Note: the PDK is modified. The flow below ran on IHP SG13G2 with a modified .lib file, in which the cells' delays, pin capacitances and power were randomly rescaled. The results are therefore not those of the original IHP SG13G2. The other PDK files (.lef, .gds, wire RC) are unchanged.

### src/rtl/mips_mem_pkg.sv
// Shared types and constants for the data-memory arbiter slice.
package mips_mem_pkg;
    localparam int ADDR_W = 10;
    localparam int DATA_W = 32;

    typedef enum logic [1:0] {
        IDLE = 2'd0,
        ACC  = 2'd1,
        RESP = 2'd2
    } arb_state_t;

    typedef struct packed {
        logic              we;
        logic [ADDR_W-1:0] addr;
        logic [DATA_W-1:0] wdata;
    } mem_req_t;
endpackage

### src/rtl/datamem_arbiter_if.sv
// Requester and memory-side signal bundle for datamem_arbiter.
// slave = the arbiter; master = requesters plus the memory that feed it.
interface datamem_arbiter_if
    import mips_mem_pkg::*;
#(
    parameter int ADDR_W = mips_mem_pkg::ADDR_W,
    parameter int DATA_W = mips_mem_pkg::DATA_W
);
    logic [1:0]        req;
    logic [1:0]        we;
    logic [ADDR_W-1:0] addr0;
    logic [ADDR_W-1:0] addr1;
    logic [DATA_W-1:0] wdata0;
    logic [DATA_W-1:0] wdata1;
    logic [1:0]        ack;
    logic [DATA_W-1:0] rdata;
    logic              busy;
    logic              mem_readMem;
    logic              mem_writeMem;
    logic [ADDR_W-1:0] mem_R_addr;
    logic [ADDR_W-1:0] mem_W_addr;
    logic [DATA_W-1:0] mem_W_data;
    logic [DATA_W-1:0] mem_R_data;

    modport slave (
        input  req, we, addr0, addr1, wdata0, wdata1, mem_R_data,
        output ack, rdata, busy, mem_readMem, mem_writeMem,
               mem_R_addr, mem_W_addr, mem_W_data
    );

    modport master (
        output req, we, addr0, addr1, wdata0, wdata1, mem_R_data,
        input  ack, rdata, busy, mem_readMem, mem_writeMem,
               mem_R_addr, mem_W_addr, mem_W_data
    );
endinterface

### src/rtl/rr_arbiter2.sv
// Two-port winner select; round-robin pointer only moves when both ports tie.
module rr_arbiter2 #(
    parameter int FIXED_PRIO = 0
) (
    input  logic       clk,
    input  logic       rst,
    input  logic [1:0] req,
    input  logic       advance,
    output logic       win_id
);
    logic rr_ptr_reg;

    always_comb begin
        win_id = 1'b0;
        case (req)
            2'b10:   win_id = 1'b1;
            2'b11:   win_id = (FIXED_PRIO != 0) ? 1'b0 : rr_ptr_reg;
            default: win_id = 1'b0;
        endcase
    end

    always_ff @(posedge clk) begin
        if (rst) begin
            rr_ptr_reg <= 1'b0;
        end else if (advance && (req == 2'b11) && (FIXED_PRIO == 0)) begin
            rr_ptr_reg <= ~win_id;
        end
    end
endmodule

### src/rtl/datamem_arbiter.sv
// Serialises two requesters onto a single-port data memory:
// IDLE latches the winner, ACC performs the access, RESP returns ack/rdata.
module datamem_arbiter
    import mips_mem_pkg::*;
#(
    parameter int ADDR_W     = mips_mem_pkg::ADDR_W,
    parameter int DATA_W     = mips_mem_pkg::DATA_W,
    parameter int FIXED_PRIO = 0
) (
    input logic               clk,
    input logic               rst,
    datamem_arbiter_if.slave  bus
);
    arb_state_t        state_reg, state_next;
    mem_req_t          req_reg;
    logic              win_reg;
    logic              win_id;
    logic [DATA_W-1:0] rdata_reg;
    logic [ADDR_W-1:0] win_addr;
    logic [DATA_W-1:0] win_wdata;

    assign win_addr  = win_id ? bus.addr1  : bus.addr0;
    assign win_wdata = win_id ? bus.wdata1 : bus.wdata0;

    rr_arbiter2 #(
        .FIXED_PRIO (FIXED_PRIO)
    ) u_arb (
        .clk     (clk),
        .rst     (rst),
        .req     (bus.req),
        .advance (state_reg == IDLE),
        .win_id  (win_id)
    );

    always_ff @(posedge clk) begin
        if (rst) begin
            state_reg <= IDLE;
        end else begin
            state_reg <= state_next;
        end
    end

    always_comb begin
        state_next = state_reg;
        case (state_reg)
            IDLE:    if (|bus.req) state_next = ACC;
            ACC:     state_next = RESP;
            RESP:    state_next = IDLE;
            default: state_next = IDLE;
        endcase
    end

    // Requester inputs are only looked at in IDLE; later changes are ignored.
    always_ff @(posedge clk) begin
        if (rst) begin
            req_reg   <= '0;
            win_reg   <= 1'b0;
            rdata_reg <= '0;
        end else begin
            if ((state_reg == IDLE) && (|bus.req)) begin
                req_reg <= '{we: bus.we[win_id], addr: win_addr, wdata: win_wdata};
                win_reg <= win_id;
            end
            if ((state_reg == ACC) && !req_reg.we) begin
                rdata_reg <= bus.mem_R_data;
            end
        end
    end

    always_comb begin
        bus.busy         = (state_reg != IDLE);
        bus.rdata        = rdata_reg;
        bus.mem_readMem  = 1'b0;
        bus.mem_writeMem = 1'b0;
        bus.mem_R_addr   = '0;
        bus.mem_W_addr   = '0;
        bus.mem_W_data   = '0;
        if (state_reg == ACC) begin
            // A reset landing on the access cycle must not corrupt memory.
            bus.mem_writeMem = req_reg.we & ~rst;
            bus.mem_readMem  = ~req_reg.we;
            bus.mem_R_addr   = req_reg.addr;
            bus.mem_W_addr   = req_reg.addr;
            bus.mem_W_data   = req_reg.wdata;
        end
    end

    for (genvar gi = 0; gi < 2; gi++) begin : g_ack
        assign bus.ack[gi] = (state_reg == RESP) && (win_reg == 1'(gi));
    end
endmodule

### src/flat_wrapper.sv
// flat-port wrapper written by rule: the top's interface ports become plain ports
module datamem_arbiter_flat import mips_mem_pkg::*;
#(
    parameter int ADDR_W     = mips_mem_pkg::ADDR_W,
    parameter int DATA_W     = mips_mem_pkg::DATA_W,
    parameter int FIXED_PRIO = 0
)
  (clk, rst, bus_req, bus_we, bus_addr0, bus_addr1, bus_wdata0, bus_wdata1, bus_mem_R_data, bus_ack, bus_rdata, bus_busy, bus_mem_readMem, bus_mem_writeMem, bus_mem_R_addr, bus_mem_W_addr, bus_mem_W_data);
  datamem_arbiter_if #(.ADDR_W(ADDR_W), .DATA_W(DATA_W)) bus_i ();
  input logic clk;
  input logic rst;
  input wire logic [$bits(bus_i.req)-1:0] bus_req;
  input wire logic [$bits(bus_i.we)-1:0] bus_we;
  input wire logic [$bits(bus_i.addr0)-1:0] bus_addr0;
  input wire logic [$bits(bus_i.addr1)-1:0] bus_addr1;
  input wire logic [$bits(bus_i.wdata0)-1:0] bus_wdata0;
  input wire logic [$bits(bus_i.wdata1)-1:0] bus_wdata1;
  input wire logic [$bits(bus_i.mem_R_data)-1:0] bus_mem_R_data;
  output wire logic [$bits(bus_i.ack)-1:0] bus_ack;
  output wire logic [$bits(bus_i.rdata)-1:0] bus_rdata;
  output wire logic [$bits(bus_i.busy)-1:0] bus_busy;
  output wire logic [$bits(bus_i.mem_readMem)-1:0] bus_mem_readMem;
  output wire logic [$bits(bus_i.mem_writeMem)-1:0] bus_mem_writeMem;
  output wire logic [$bits(bus_i.mem_R_addr)-1:0] bus_mem_R_addr;
  output wire logic [$bits(bus_i.mem_W_addr)-1:0] bus_mem_W_addr;
  output wire logic [$bits(bus_i.mem_W_data)-1:0] bus_mem_W_data;
  assign bus_i.req = bus_req;
  assign bus_i.we = bus_we;
  assign bus_i.addr0 = bus_addr0;
  assign bus_i.addr1 = bus_addr1;
  assign bus_i.wdata0 = bus_wdata0;
  assign bus_i.wdata1 = bus_wdata1;
  assign bus_i.mem_R_data = bus_mem_R_data;
  assign bus_ack = bus_i.ack;
  assign bus_rdata = bus_i.rdata;
  assign bus_busy = bus_i.busy;
  assign bus_mem_readMem = bus_i.mem_readMem;
  assign bus_mem_writeMem = bus_i.mem_writeMem;
  assign bus_mem_R_addr = bus_i.mem_R_addr;
  assign bus_mem_W_addr = bus_i.mem_W_addr;
  assign bus_mem_W_data = bus_i.mem_W_data;
  datamem_arbiter #(.ADDR_W(ADDR_W), .DATA_W(DATA_W), .FIXED_PRIO(FIXED_PRIO)) u_core (.clk(clk), .rst(rst), .bus(bus_i));
endmodule
### config.mk
export PLATFORM = ihp-sg13g2
export DESIGN_NAME = datamem_arbiter_flat
export DESIGN_NICKNAME = d
export VERILOG_FILES = /design/src/rtl/mips_mem_pkg.sv /design/src/rtl/datamem_arbiter_if.sv /design/src/rtl/rr_arbiter2.sv /design/src/rtl/datamem_arbiter.sv /design/src/flat_wrapper.sv
export SDC_FILE = /design/constraint.sdc
export NUM_CORES = 1
export LEC_CHECK = 0
export ABC_AREA = 1
export BUFFER_PORTS_ARGS = -buffer_cell sg13g2_buf_2
export CORE_MARGIN = 20
export CORE_UTILIZATION = 35
export DETAILED_ROUTE_END_ITERATION = 12
export LIB_FILES = /design/modified/sg13g2_stdcell_typ_1p20V_25C.lib
export PLACE_DENSITY = 0.67
export SLEW_MARGIN = 20
export SYNTH_ARGS = -nofsm -noshare
export SYNTH_HDL_FRONTEND = slang
export SYNTH_SLANG_ARGS = --single-unit
### constraint.sdc
create_clock -name clk -period 0.8 [get_ports clk]
set_input_delay 0.12 -clock clk [delete_from_list [all_inputs] [get_ports clk]]
set_output_delay 0.12 -clock clk [all_outputs]
set_load 0.05 [all_outputs]
### ihp-sg13g2_excerpts/config.mk
# Excerpt of ihp-sg13g2/config.mk
# The design's config.mk overrides what is set with ?=.
export DONT_USE_CELLS += \
sg13g2_lgcp_1 \
sg13g2_sighold \
sg13g2_slgcp_1 \
sg13g2_dfrbp_2
export CORE_MARGIN ?= 17.5
export PLACE_DENSITY ?= 0.65
export MIN_ROUTING_LAYER    ?= Metal2
export MAX_ROUTING_LAYER    ?= Metal5
### ihp-sg13g2_excerpts/tech.lef
# Excerpt of ihp-sg13g2/lef/sg13g2_tech.lef
LAYER Metal2
  TYPE ROUTING ;
  DIRECTION VERTICAL ;
  PITCH 0.48 ;
  WIDTH 0.20 ;
END Metal2
LAYER Metal3
  TYPE ROUTING ;
  DIRECTION HORIZONTAL ;
  PITCH 0.42 ;
  WIDTH 0.20 ;
END Metal3
LAYER Metal4
  TYPE ROUTING ;
  DIRECTION VERTICAL ;
  PITCH 0.48 ;
  WIDTH 0.20 ;
END Metal4
LAYER Metal5
  TYPE ROUTING ;
  DIRECTION HORIZONTAL ;
  PITCH 0.42 ;
  WIDTH 0.20 ;
END Metal5
# Excerpt of ihp-sg13g2/lef/sg13g2_stdcell.lef
SITE CoreSite
  CLASS CORE ;
  SIZE 0.48 BY 3.78 ;
END CoreSite
### ihp-sg13g2_excerpts/setRC.tcl
# Excerpt of ihp-sg13g2/setRC.tcl
# Resistance in kohm and capacitance in pF, per um of wire. Final timing uses extracted values instead.
set_layer_rc -layer Metal2 -resistance 2.53519E-03 -capacitance 1.69121E-04
set_layer_rc -layer Metal3 -resistance 1.54329E-03 -capacitance 1.82832E-04
set_layer_rc -layer Metal4 -resistance 6.31424E-04 -capacitance 1.66454E-04
set_layer_rc -layer Metal5 -resistance 6.84051E-04 -capacitance 8.57431E-05
set_wire_rc -signal -resistance 2.07259E-03 -capacitance 1.73072E-04
set_wire_rc -clock -resistance 2.48603E-03 -capacitance 1.44812E-04
### ihp-sg13g2_excerpts/modified/cells.lib
/* modified .lib: these are not the original PDK's values */
/* Excerpt of the modified library that the flow read. Cells: for some kinds of gate, the type with
   the most instances after synthesis. Some cells of the worst setup path after layout are included.
   Delay tables are given for some arcs of that path, cut to the rows and columns near its slews and
   loads. Further tables are examples, with their first few index points only. Other cells,
   attributes and tables are omitted. */
/* /design/modified/sg13g2_stdcell_typ_1p20V_25C.lib (modified) */
library (sg13g2_stdcell_typ_1p20V_25C) {
  delay_model : table_lookup;
  capacitive_load_unit (1,pf);
  leakage_power_unit : "1pW";
  time_unit : "1ns";
  voltage_unit : "1V";
  nom_voltage : 1.2;
  power_lut_template (POWER_7x7ds1) {
    variable_1 : input_transition_time;
    variable_2 : total_output_net_capacitance;
  }
  lu_table_template (TIMING_DELAY_7x7ds1) {
    variable_1 : input_net_transition;
    variable_2 : total_output_net_capacitance;
  }
  power_lut_template (passive_POWER_7x1ds1) {
    variable_1 : input_transition_time;
  }
  cell (sg13g2_a21oi_2) {
    area : 14.5152;
    cell_leakage_power : 391.498;
    pin (Y) {
      direction : "output";
      function : "!((A1*A2)+B1)";
      max_capacitance : 0.6;
      timing () {
        related_pin : "A1";
        timing_sense : negative_unate;
        timing_type : combinational;
        cell_rise (TIMING_DELAY_7x7ds1) {
          index_1 ("0.0186, 0.0966");
          index_2 ("0.001, 0.0468, 0.078");
          values ( \
            "0.0350051, 0.146386, 0.220582", \
            "0.0551843, 0.172932, 0.247505" \
          );
        }
      }
    }
    pin (A1) {
      direction : "input";
      capacitance : 0.00528987;
    }
    pin (A2) {
      direction : "input";
      capacitance : 0.00553305;
    }
    pin (B1) {
      direction : "input";
      capacitance : 0.0051325;
    }
  }
  cell (sg13g2_and2_1) {
    area : 9.072;
    cell_leakage_power : 121.097;
    pin (X) {
      direction : "output";
      function : "(A*B)";
      max_capacitance : 0.3;
      timing () {
        related_pin : "A";
        timing_sense : positive_unate;
        timing_type : combinational;
        cell_rise (TIMING_DELAY_7x7ds1) {
          index_1 ("0.0186, 0.0966");
          index_2 ("0.001, 0.0234, 0.039");
          values ( \
            "0.0411044, 0.0837508, 0.110847", \
            "0.0610621, 0.104312, 0.131361" \
          );
        }
      }
    }
    pin (A) {
      direction : "input";
      capacitance : 0.00333075;
    }
    pin (B) {
      direction : "input";
      capacitance : 0.00332232;
    }
  }
  cell (sg13g2_buf_1) {
    area : 7.2576;
    cell_leakage_power : 111.42;
    pin (X) {
      direction : "output";
      function : "A";
      max_capacitance : 0.3;
    }
    pin (A) {
      direction : "input";
      capacitance : 0.002535;
    }
  }
  cell (sg13g2_buf_4) {
    area : 14.5152;
    pin (X) {
      direction : "output";
      function : "A";
      max_capacitance : 1.2;
      timing () {
        related_pin : "A";
        timing_sense : positive_unate;
        timing_type : combinational;
        cell_fall (TIMING_DELAY_7x7ds1) {
          index_1 ("0.0186, 0.0966");
          index_2 ("0.001, 0.0936, 0.156");
          values ( \
            "0.0312223, 0.063323, 0.0810295", \
            "0.0499226, 0.0825275, 0.100312" \
          );
        }
      }
    }
    pin (A) {
      direction : "input";
      capacitance : 0.00414641;
    }
  }
  cell (sg13g2_dfrbpq_1) {
    area : 48.9888;
    cell_leakage_power : 740.248;
    pin (Q) {
      direction : "output";
      function : "IQ";
      max_capacitance : 0.3;
    }
    pin (CLK) {
      direction : "input";
      capacitance : 0.00368367;
      internal_power () {
        rise_power (passive_POWER_7x1ds1) {
          index_1 ("0.0186, 0.0966, 0.174");
          values ( \
            "0.0114887, 0.0110869, 0.0111144" \
          );
        }
      }
    }
    pin (D) {
      direction : "input";
      capacitance : 0.00188809;
    }
    pin (RESET_B) {
      direction : "input";
      capacitance : 0.00676526;
    }
    ff (IQ,IQN) {
      clear : "RESET_B'";
      clocked_on : "CLK";
      next_state : "D";
    }
  }
  cell (sg13g2_dfrbpq_2) {
    area : 50.8032;
    pin (Q) {
      direction : "output";
      function : "IQ";
      max_capacitance : 0.6;
      timing () {
        related_pin : "CLK";
        timing_sense : non_unate;
        timing_type : rising_edge;
        cell_fall (TIMING_DELAY_7x7ds1) {
          index_1 ("0.0186, 0.0966");
          index_2 ("0.001, 0.0468, 0.078");
          values ( \
            "0.116757, 0.160418, 0.18496", \
            "0.143061, 0.186672, 0.21124" \
          );
        }
      }
    }
    pin (CLK) {
      direction : "input";
      capacitance : 0.00369615;
    }
    pin (D) {
      direction : "input";
      capacitance : 0.00189296;
    }
    pin (RESET_B) {
      direction : "input";
      capacitance : 0.00682386;
    }
    ff (IQ,IQN) {
      clear : "RESET_B'";
      clocked_on : "CLK";
      next_state : "D";
    }
  }
  cell (sg13g2_inv_1) {
    area : 5.4432;
    cell_leakage_power : 59.853;
    pin (Y) {
      direction : "output";
      function : "!(A)";
      max_capacitance : 0.3;
    }
    pin (A) {
      direction : "input";
      capacitance : 0.00378503;
    }
  }
  cell (sg13g2_inv_4) {
    area : 10.8864;
    pin (Y) {
      direction : "output";
      function : "!(A)";
      max_capacitance : 1.2;
      timing () {
        related_pin : "A";
        timing_sense : negative_unate;
        timing_type : combinational;
        cell_rise (TIMING_DELAY_7x7ds1) {
          index_1 ("0.0186, 0.0966, 0.174");
          index_2 ("0.001, 0.0936");
          values ( \
            "0.0123654, 0.0624631", \
            "0.0229888, 0.0938498", \
            "0.0280985, 0.118652" \
          );
        }
      }
    }
    pin (A) {
      direction : "input";
      capacitance : 0.0148119;
    }
  }
  cell (sg13g2_nand2_1) {
    area : 7.2576;
    cell_leakage_power : 95.8698;
    pin (Y) {
      direction : "output";
      function : "!(A*B)";
      max_capacitance : 0.3;
    }
    pin (A) {
      direction : "input";
      capacitance : 0.00337654;
    }
    pin (B) {
      direction : "input";
      capacitance : 0.0034844;
    }
  }
  cell (sg13g2_nand2_2) {
    area : 10.8864;
    pin (Y) {
      direction : "output";
      function : "!(A*B)";
      max_capacitance : 0.6;
      timing () {
        related_pin : "A";
        timing_sense : negative_unate;
        timing_type : combinational;
        cell_fall (TIMING_DELAY_7x7ds1) {
          index_1 ("0.0186, 0.0966, 0.174");
          index_2 ("0.001, 0.0468");
          values ( \
            "0.0213744, 0.098935", \
            "0.0374714, 0.130811", \
            "0.0465537, 0.158499" \
          );
        }
      }
    }
    pin (A) {
      direction : "input";
      capacitance : 0.0065422;
    }
    pin (B) {
      direction : "input";
      capacitance : 0.00668436;
    }
  }
  cell (sg13g2_nor2b_1) {
    area : 9.072;
    cell_leakage_power : 118.535;
    pin (Y) {
      direction : "output";
      function : "!(A+!B_N)";
      max_capacitance : 0.3;
      timing () {
        related_pin : "A";
        timing_sense : negative_unate;
        timing_type : combinational;
        cell_rise (TIMING_DELAY_7x7ds1) {
          index_1 ("0.0186, 0.0966, 0.174");
          index_2 ("0.001, 0.0234, 0.039");
          values ( \
            "0.0243722, 0.115981, 0.178197", \
            "0.0401953, 0.140318, 0.202614", \
            "0.0487252, 0.163393, 0.226671" \
          );
        }
      }
      internal_power () {
        related_pin : "B_N";
        rise_power (POWER_7x7ds1) {
          index_1 ("0.0186, 0.0966");
          index_2 ("0.001, 0.0234, 0.039");
          values ( \
            "0.00436584, 0.0045332, 0.00452125", \
            "0.00426615, 0.00448037, 0.00457411" \
          );
        }
      }
    }
    pin (A) {
      direction : "input";
      capacitance : 0.0040344;
    }
    pin (B_N) {
      direction : "input";
      capacitance : 0.00312698;
    }
  }
  cell (sg13g2_o21ai_1) {
    area : 9.072;
    cell_leakage_power : 106.378;
    pin (Y) {
      direction : "output";
      function : "!((A1+A2)*B1)";
      max_capacitance : 0.3;
      timing () {
        related_pin : "A1";
        timing_sense : negative_unate;
        timing_type : combinational;
        cell_rise (TIMING_DELAY_7x7ds1) {
          index_1 ("0.0186, 0.0966, 0.174");
          index_2 ("0.001, 0.0234, 0.039");
          values ( \
            "0.0414417, 0.138649, 0.20521", \
            "0.0591159, 0.15874, 0.225477", \
            "0.0706081, 0.175934, 0.242915" \
          );
        }
      }
      internal_power () {
        related_pin : "B1";
        rise_power (POWER_7x7ds1) {
          index_1 ("0.0186, 0.0966, 0.174");
          index_2 ("0.001, 0.0234, 0.039");
          values ( \
            "0.00191602, 0.00249704, 0.00248842", \
            "0.0017425, 0.00223001, 0.0022741", \
            "0.00191025, 0.00206635, 0.00222062" \
          );
        }
      }
    }
    pin (A1) {
      direction : "input";
      capacitance : 0.0030344;
    }
    pin (A2) {
      direction : "input";
      capacitance : 0.00300654;
    }
    pin (B1) {
      direction : "input";
      capacitance : 0.00288867;
    }
  }
  cell (sg13g2_tiehi) {
    area : 7.2576;
    cell_leakage_power : 91.7444;
    pin (L_HI) {
      direction : "output";
      function : "1";
    }
  }
}
# results with the modified .lib
* Word level (Yosys, flattened, before mapping) *
Cells that the tools add are included.
Widths: inputs -> output; s select.

operators by class
  bitwise logic cells = 5
  multiplexer cells = 11
  reductions and logical operators = 9
  $lt $le $gt $ge = 1
  eq/ne operators = 5

operators by type and width
  operator            count
  $mux 32             2
  $mux 10             2
  $eq 2x2->1 const B  3
  $logic_and 1x1->1   5
  $mux 1              4
  $not 1->1           4
  $pmux 2 s2          1
  $eq 2x1->1 const B  1
  $logic_not 2->1     1
  $lt 1x2->1 const B  1
  $mux 2              1
  $ne 2x1->1 const B  1
  $pmux 1 s2          1
  $reduce_bool 2->1   1
  $reduce_or 2->1     1
  $and 1x1->1         1
  $logic_not 1->1     1

storage, ports and cells
  input port bits = 122
  output and inout port bits = 89
  flip-flop bits (word level) = 79
  word-level logic and storage cells = 38

* Depth between registers and ports, before layout *
  depth in word-level cells = 4
  depth in mapped cells = 8
  depth with buffers taken out = 6

* Cells and area by module *
Synthesis repeated with hierarchy kept, for this count alone.

unflattened totals
  cells, all modules = 594
  area total of the unflattened synthesis = 8115.8 sq um

modules (own cells, without submodules)
  module           cells each  area each (sq um)  instances
  datamem_arbiter  584         7999.7             1
  rr_arbiter2      10          116.1              1

* Least setup slack after synthesis *
OpenSTA, ideal clock, no wires.

  path type = reg2out
  start point = reg u_core.state_reg[1]
  end point = out bus_mem_W_addr[0]
  stages on the path, launching flop included = 7
  slack = -0.013 ns
  required time = 0.680 ns
  arrival time = 0.693 ns
  cell sequence = dfrbpq_1 > inv_4 > nand2_1 > buf_4 > buf_1 > nor2b_1 > buf_1

on the way
  cells in the longest elaborated chain, start to end = 2

ends and longest elaborated chain
  item                    line                   text
  from (decl)             datamem_arbiter.sv:14  arb_state_t state_reg, state_next;
  from (signal assigned)  datamem_arbiter.sv:39  state_reg <= state_next;
  $eq 2x1->1              datamem_arbiter.sv:78  if (state_reg == ACC) begin
  $mux 10                 -
  to (decl)               flat_wrapper.sv:25     output wire logic [$bits(bus_i.mem_W_addr)-1:0] bus_mem_W_addr;

Every way passes these cells.

* Worst setup path after layout *
  start point = reg u_core.state_reg[1]
  end point = out bus_mem_W_data[21]

on the way
  cells in the longest elaborated chain, start to end = 2

ends and longest elaborated chain
  item        line                   text
  $eq 2x1->1  datamem_arbiter.sv:78
  $mux 32     datamem_arbiter.sv:78
  to (decl)   flat_wrapper.sv:26     output wire logic [$bits(bus_i.mem_W_data)-1:0] bus_mem_W_data;

Every way passes these cells.

* Cells and area after synthesis, for the excerpt's cell types *
cells by type
  cell type         count  area (sq um)
  o21ai_1           121    1097.7
  nor2b_1           86     780.2
  dfrbpq_1          79     3870.1
  inv_1             79     430.0
  nand2_1           46     333.8
  a21oi_2           17     246.8
  buf_1             17     123.4
  buf_4             7      101.6
  inv_4             1      10.9
  and2_1            1      9.1
  tiehi             1      7.3
  other types (10)  96     1139.4
  all cells         551    8150.3

* Worst setup path after layout, arc by arc *
Extracted parasitics: loads include the wires, and delays are computed at the effective capacitance, not at the whole load.

start of the path
  path type = reg2out
  launch clock arrival = 0.1401 ns

arc by arc
  cell type  arc       transitions   input wire delay (ns)  slew at the input (ns)  fanout  load capacitance (pF)  arc delay (ns)  arrival at the output (ns)
  dfrbpq_2   CLK -> Q  rise -> fall  0.0000                 0.0122                  2       0.0236                 0.1360          0.2761
  inv_4      A -> Y    fall -> rise  0.0002                 0.0340                  3       0.0166                 0.0236          0.2999
  nand2_2    A -> Y    rise -> fall  0.0001                 0.0194                  3       0.0183                 0.0508          0.3508
  buf_2      A -> X    fall -> fall  0.0002                 0.0506                  4       0.0269                 0.0551          0.4060
  buf_2      A -> X    fall -> fall  0.0005                 0.0268                  7       0.0411                 0.0590          0.4656
  buf_4      A -> X    fall -> fall  0.0007                 0.0377                  8       0.0434                 0.0500          0.5163
  nor2b_1    A -> Y    fall -> rise  0.0010                 0.0236                  1       0.0089                 0.0577          0.5750
  buf_4      A -> X    rise -> rise  0.0001                 0.0614                  1       0.0551                 0.0686          0.6437

at the end point
  arrival time = 0.6446 ns
  required time = 0.6800 ns
  slack = 0.0354 ns

# results with the modified .lib
==> results_dict.tcl <==
set metrics [dict create \
    placementRows 39 \
    routed_wl_um 19090 \
    tightestPinTransition_ns 0.1252 \
    hold_path.class "input port to flop" \
    clock.fmax_mhz 1308 \
    cts_buffers 17 \
    postCtsHoldBufs 0 \
    grt_pass1_wl_um 28610 \
    grt_max_degree 17 \
    drc_errors 0 \
    overflow 0 \
    die-area_sq_um 37090 \
    drive_gt1_frac 0.3094 \
    slew_headroom 0.9501 \
    synth_top_area_share 0.4748 \
    status "finished with violations" \
    path_clk_slew_ns 0.01 \
    rr_startpoint "u_core.state_reg[1]" \
    synthSimpleGateAreaFrac 0.1872 \
    fin_util 0.4992 \
    drv_slew 0 \
    crit_path_start_kind "flop" \
    synth_comb_area_leader "simple AND/OR/NAND/NOR gates" \
    cp.arrival_ns 0.64 \
    drt_iter0_drc 144 \
    synth_cells 551 \
    cp.required_ns 0.68 \
    layout_min_cycle_time_ns 0.7646 \
    powerDensity_nw_per_um2 1022 \
    drv_fanout 1 \
    dr_wl_metal4_um 106 \
    muxShareOfSynthArea 0 \
    violations "fanout limit" \
    postSynthAreaPerCell_sq_um 14.79 \
    first_global_vias 4417 \
    syn_to_final_growth_pct 37.38 \
    cp_max_fo 8 \
    wl_metal2_um 10680 \
    multiInputGateArea_sq_um 3023 \
    cts_num_sinks 79 \
    power_mw 11.44 \
    dp_hpwl_um 16020 \
    yosysTopAreaCell "dfrbpq_1" \
    synth_xor_area_frac 0 \
    num_vias 4117 \
    cts_setup_buffers 0 \
    tritoncts "built" \
    synth_seq_area_share 0.4748 \
    boundaryPins 211 \
    synth_ff_type "dfrbpq_1" \
    fin_setup_tns_ns 0 \
    tap_cells 0 \
    nFillCells 1381 \
    vdd_drop_max_mv 13.70 \
    drv_cap 0 \
    final_hold_viol_count 0 \
    die_h_um 192.6 \
    synth_warnings 1 \
    clockBufferDepth 2 \
    p_leak_nw 1135 \
    synth_compound_area_frac 0.1828 \
    routed_via_density 4.684 \
    initial_utilization 0.3633 \
    seqCellArea_sq_um 3874 \
    drtPass1Iterations 4 \
    gp_congestion 0.5735 \
    synth_most_common_cell "o21ai_1" \
    worstHoldStart "rst" \
    antenna_found_initial 0 \
    track_usage 0.06911 \
    synthTopCellsByArea "dfrbpq_1, o21ai_1, nor2b_1" \
    design.core.area_sq_um 22430 \
    setup_viol 0 \
    num_antenna_cells 0 \
    fin_skew_ns 0.001978 \
    maxUsedRoutingLayer "Metal4" \
    io_buffers 210 \
    critical_path_class "flop to output port" \
    syn-cell-area_sq_um 8150 \
    synth.distinct_cells 21 \
    layout.nets 1002 \
    cts_root_buf "buf_8" \
    wl_per_cell_um 21.72 \
    holdWs_ns 0.06476 \
    postRouteAntennaNets 0 \
    clock_latency_ns 0.14 \
    worstSetupStartpoint "u_core.state_reg[1]" \
    endpoint_kind "output port" \
    wl_metal3_um 8303 \
    synthTopCellsByCount "o21ai_1, nor2b_1, dfrbpq_1, inv_1" \
    fin_crit_sh 0.9557 \
    fp.dieW_um 192.6 \
    synth-seq-cells 79 \
    htreeDepth 4 \
    largest_register_ffs 43 \
]
## final timing paths
| kind | end | slack, ns | cells past startpoint |
|---|---|---|---|
| max | bus_mem_W_data[21] | 0.04 | 7 |
| min | u_core.state_reg[0] | 0.06 | 2 |
| max reg2reg | u_core.req_reg[38] | 0.13 | 8 |
| min reg2reg | u_core.bus.rdata[10] | 0.21 | 2 |
## repair_timing
item                                    in CTS  in global routing
gates resized for setup                      4                  9
endpoints found under the setup margin      31                 20
cloned                                       0                  0
pin swaps                                    0                  0
endpoints found under the hold margin        0                  0
## cell type report
| cell class | instances | area share |
|---|---|---|
| sequential | 79 | 0.3460 |
| timing repair buffer | 282 | 0.2254 |
| clock buffer | 17 | 0.06693 |
| clock inverter | 1 | 0.0004861 |
| tie | 79 | 0.05121 |
| inverter | 81 | 0.04003 |
| multi-input combinational | 340 | 0.2700 |
## report_power, final
part           switching (mW)  internal [mW]
clock                    1.46           1.81
sequential              0.144           6.12
combinational            1.27          0.627
## kinds of logic (layout without fill, tap and decap cells)
kind of cell	after synthesis	in the layout
other	1	79
buffers and inverters	131	381
AOI/OAI and AO/OA	154	154
and+or+nand+nor	186	186
DFF	79	79
## placed cells by master, fill, tap and decap left out, types with 2 or more instances in the layout
| cell | synthesis | routed |
|---|---|---|
| nor2b_1 | 86 | 85 |
| dfrbpq_1 | 79 | 77 |
| nor2_1 | 46 | 46 |
| tiehi | 1 | 79 |
| a21oi_2 | 17 | 17 |
| nand2_1 | 46 | 45 |
| buf_1 | 17 | 53 |
| a21oi_1 | 16 | 16 |
| inv_1 | 79 | 80 |
| o21ai_1 | 121 | 121 |
| buf_16 | 4 | 16 |
| dfrbpq_2 | 0 | 2 |
| nor3_1 | 2 | 2 |
| buf_2 | 8 | 221 |
| buf_4 | 7 | 6 |
| buf_8 | 14 | 3 |
| nor2_2 | 3 | 3 |
## per-layer routing
| layer | global-route usage | up-vias |
|---|---|---|
| Metal3 | 0.1110 | 29 |
| Metal2 | 0.1721 | 1738 |
| Metal5 | 0 | - |
| Metal1 | - | 2350 |
| Metal4 | 0 | 0 |
## through the flow
step	cells	setup slack, ns	area (sq um)
6_report	879	0.03542	11200
5_1_grt	879	-0.01232	11200
4_1_cts	879	0.009314	11160
3_5_place_dp	861	0.1185	10390
3_3_place_gp	861	0.1418	10390
2_1_floorplan	629	-0.01343	8716
## critical path: stages (launching register included)
cell	delay, ns
dfrbpq_2	0.14
inv_4	0.02
nand2_2	0.05
buf_2	0.06
buf_2	0.06
buf_4	0.05
nor2b_1	0.06
buf_4	0.07
(Power assumes the default switching activity.)
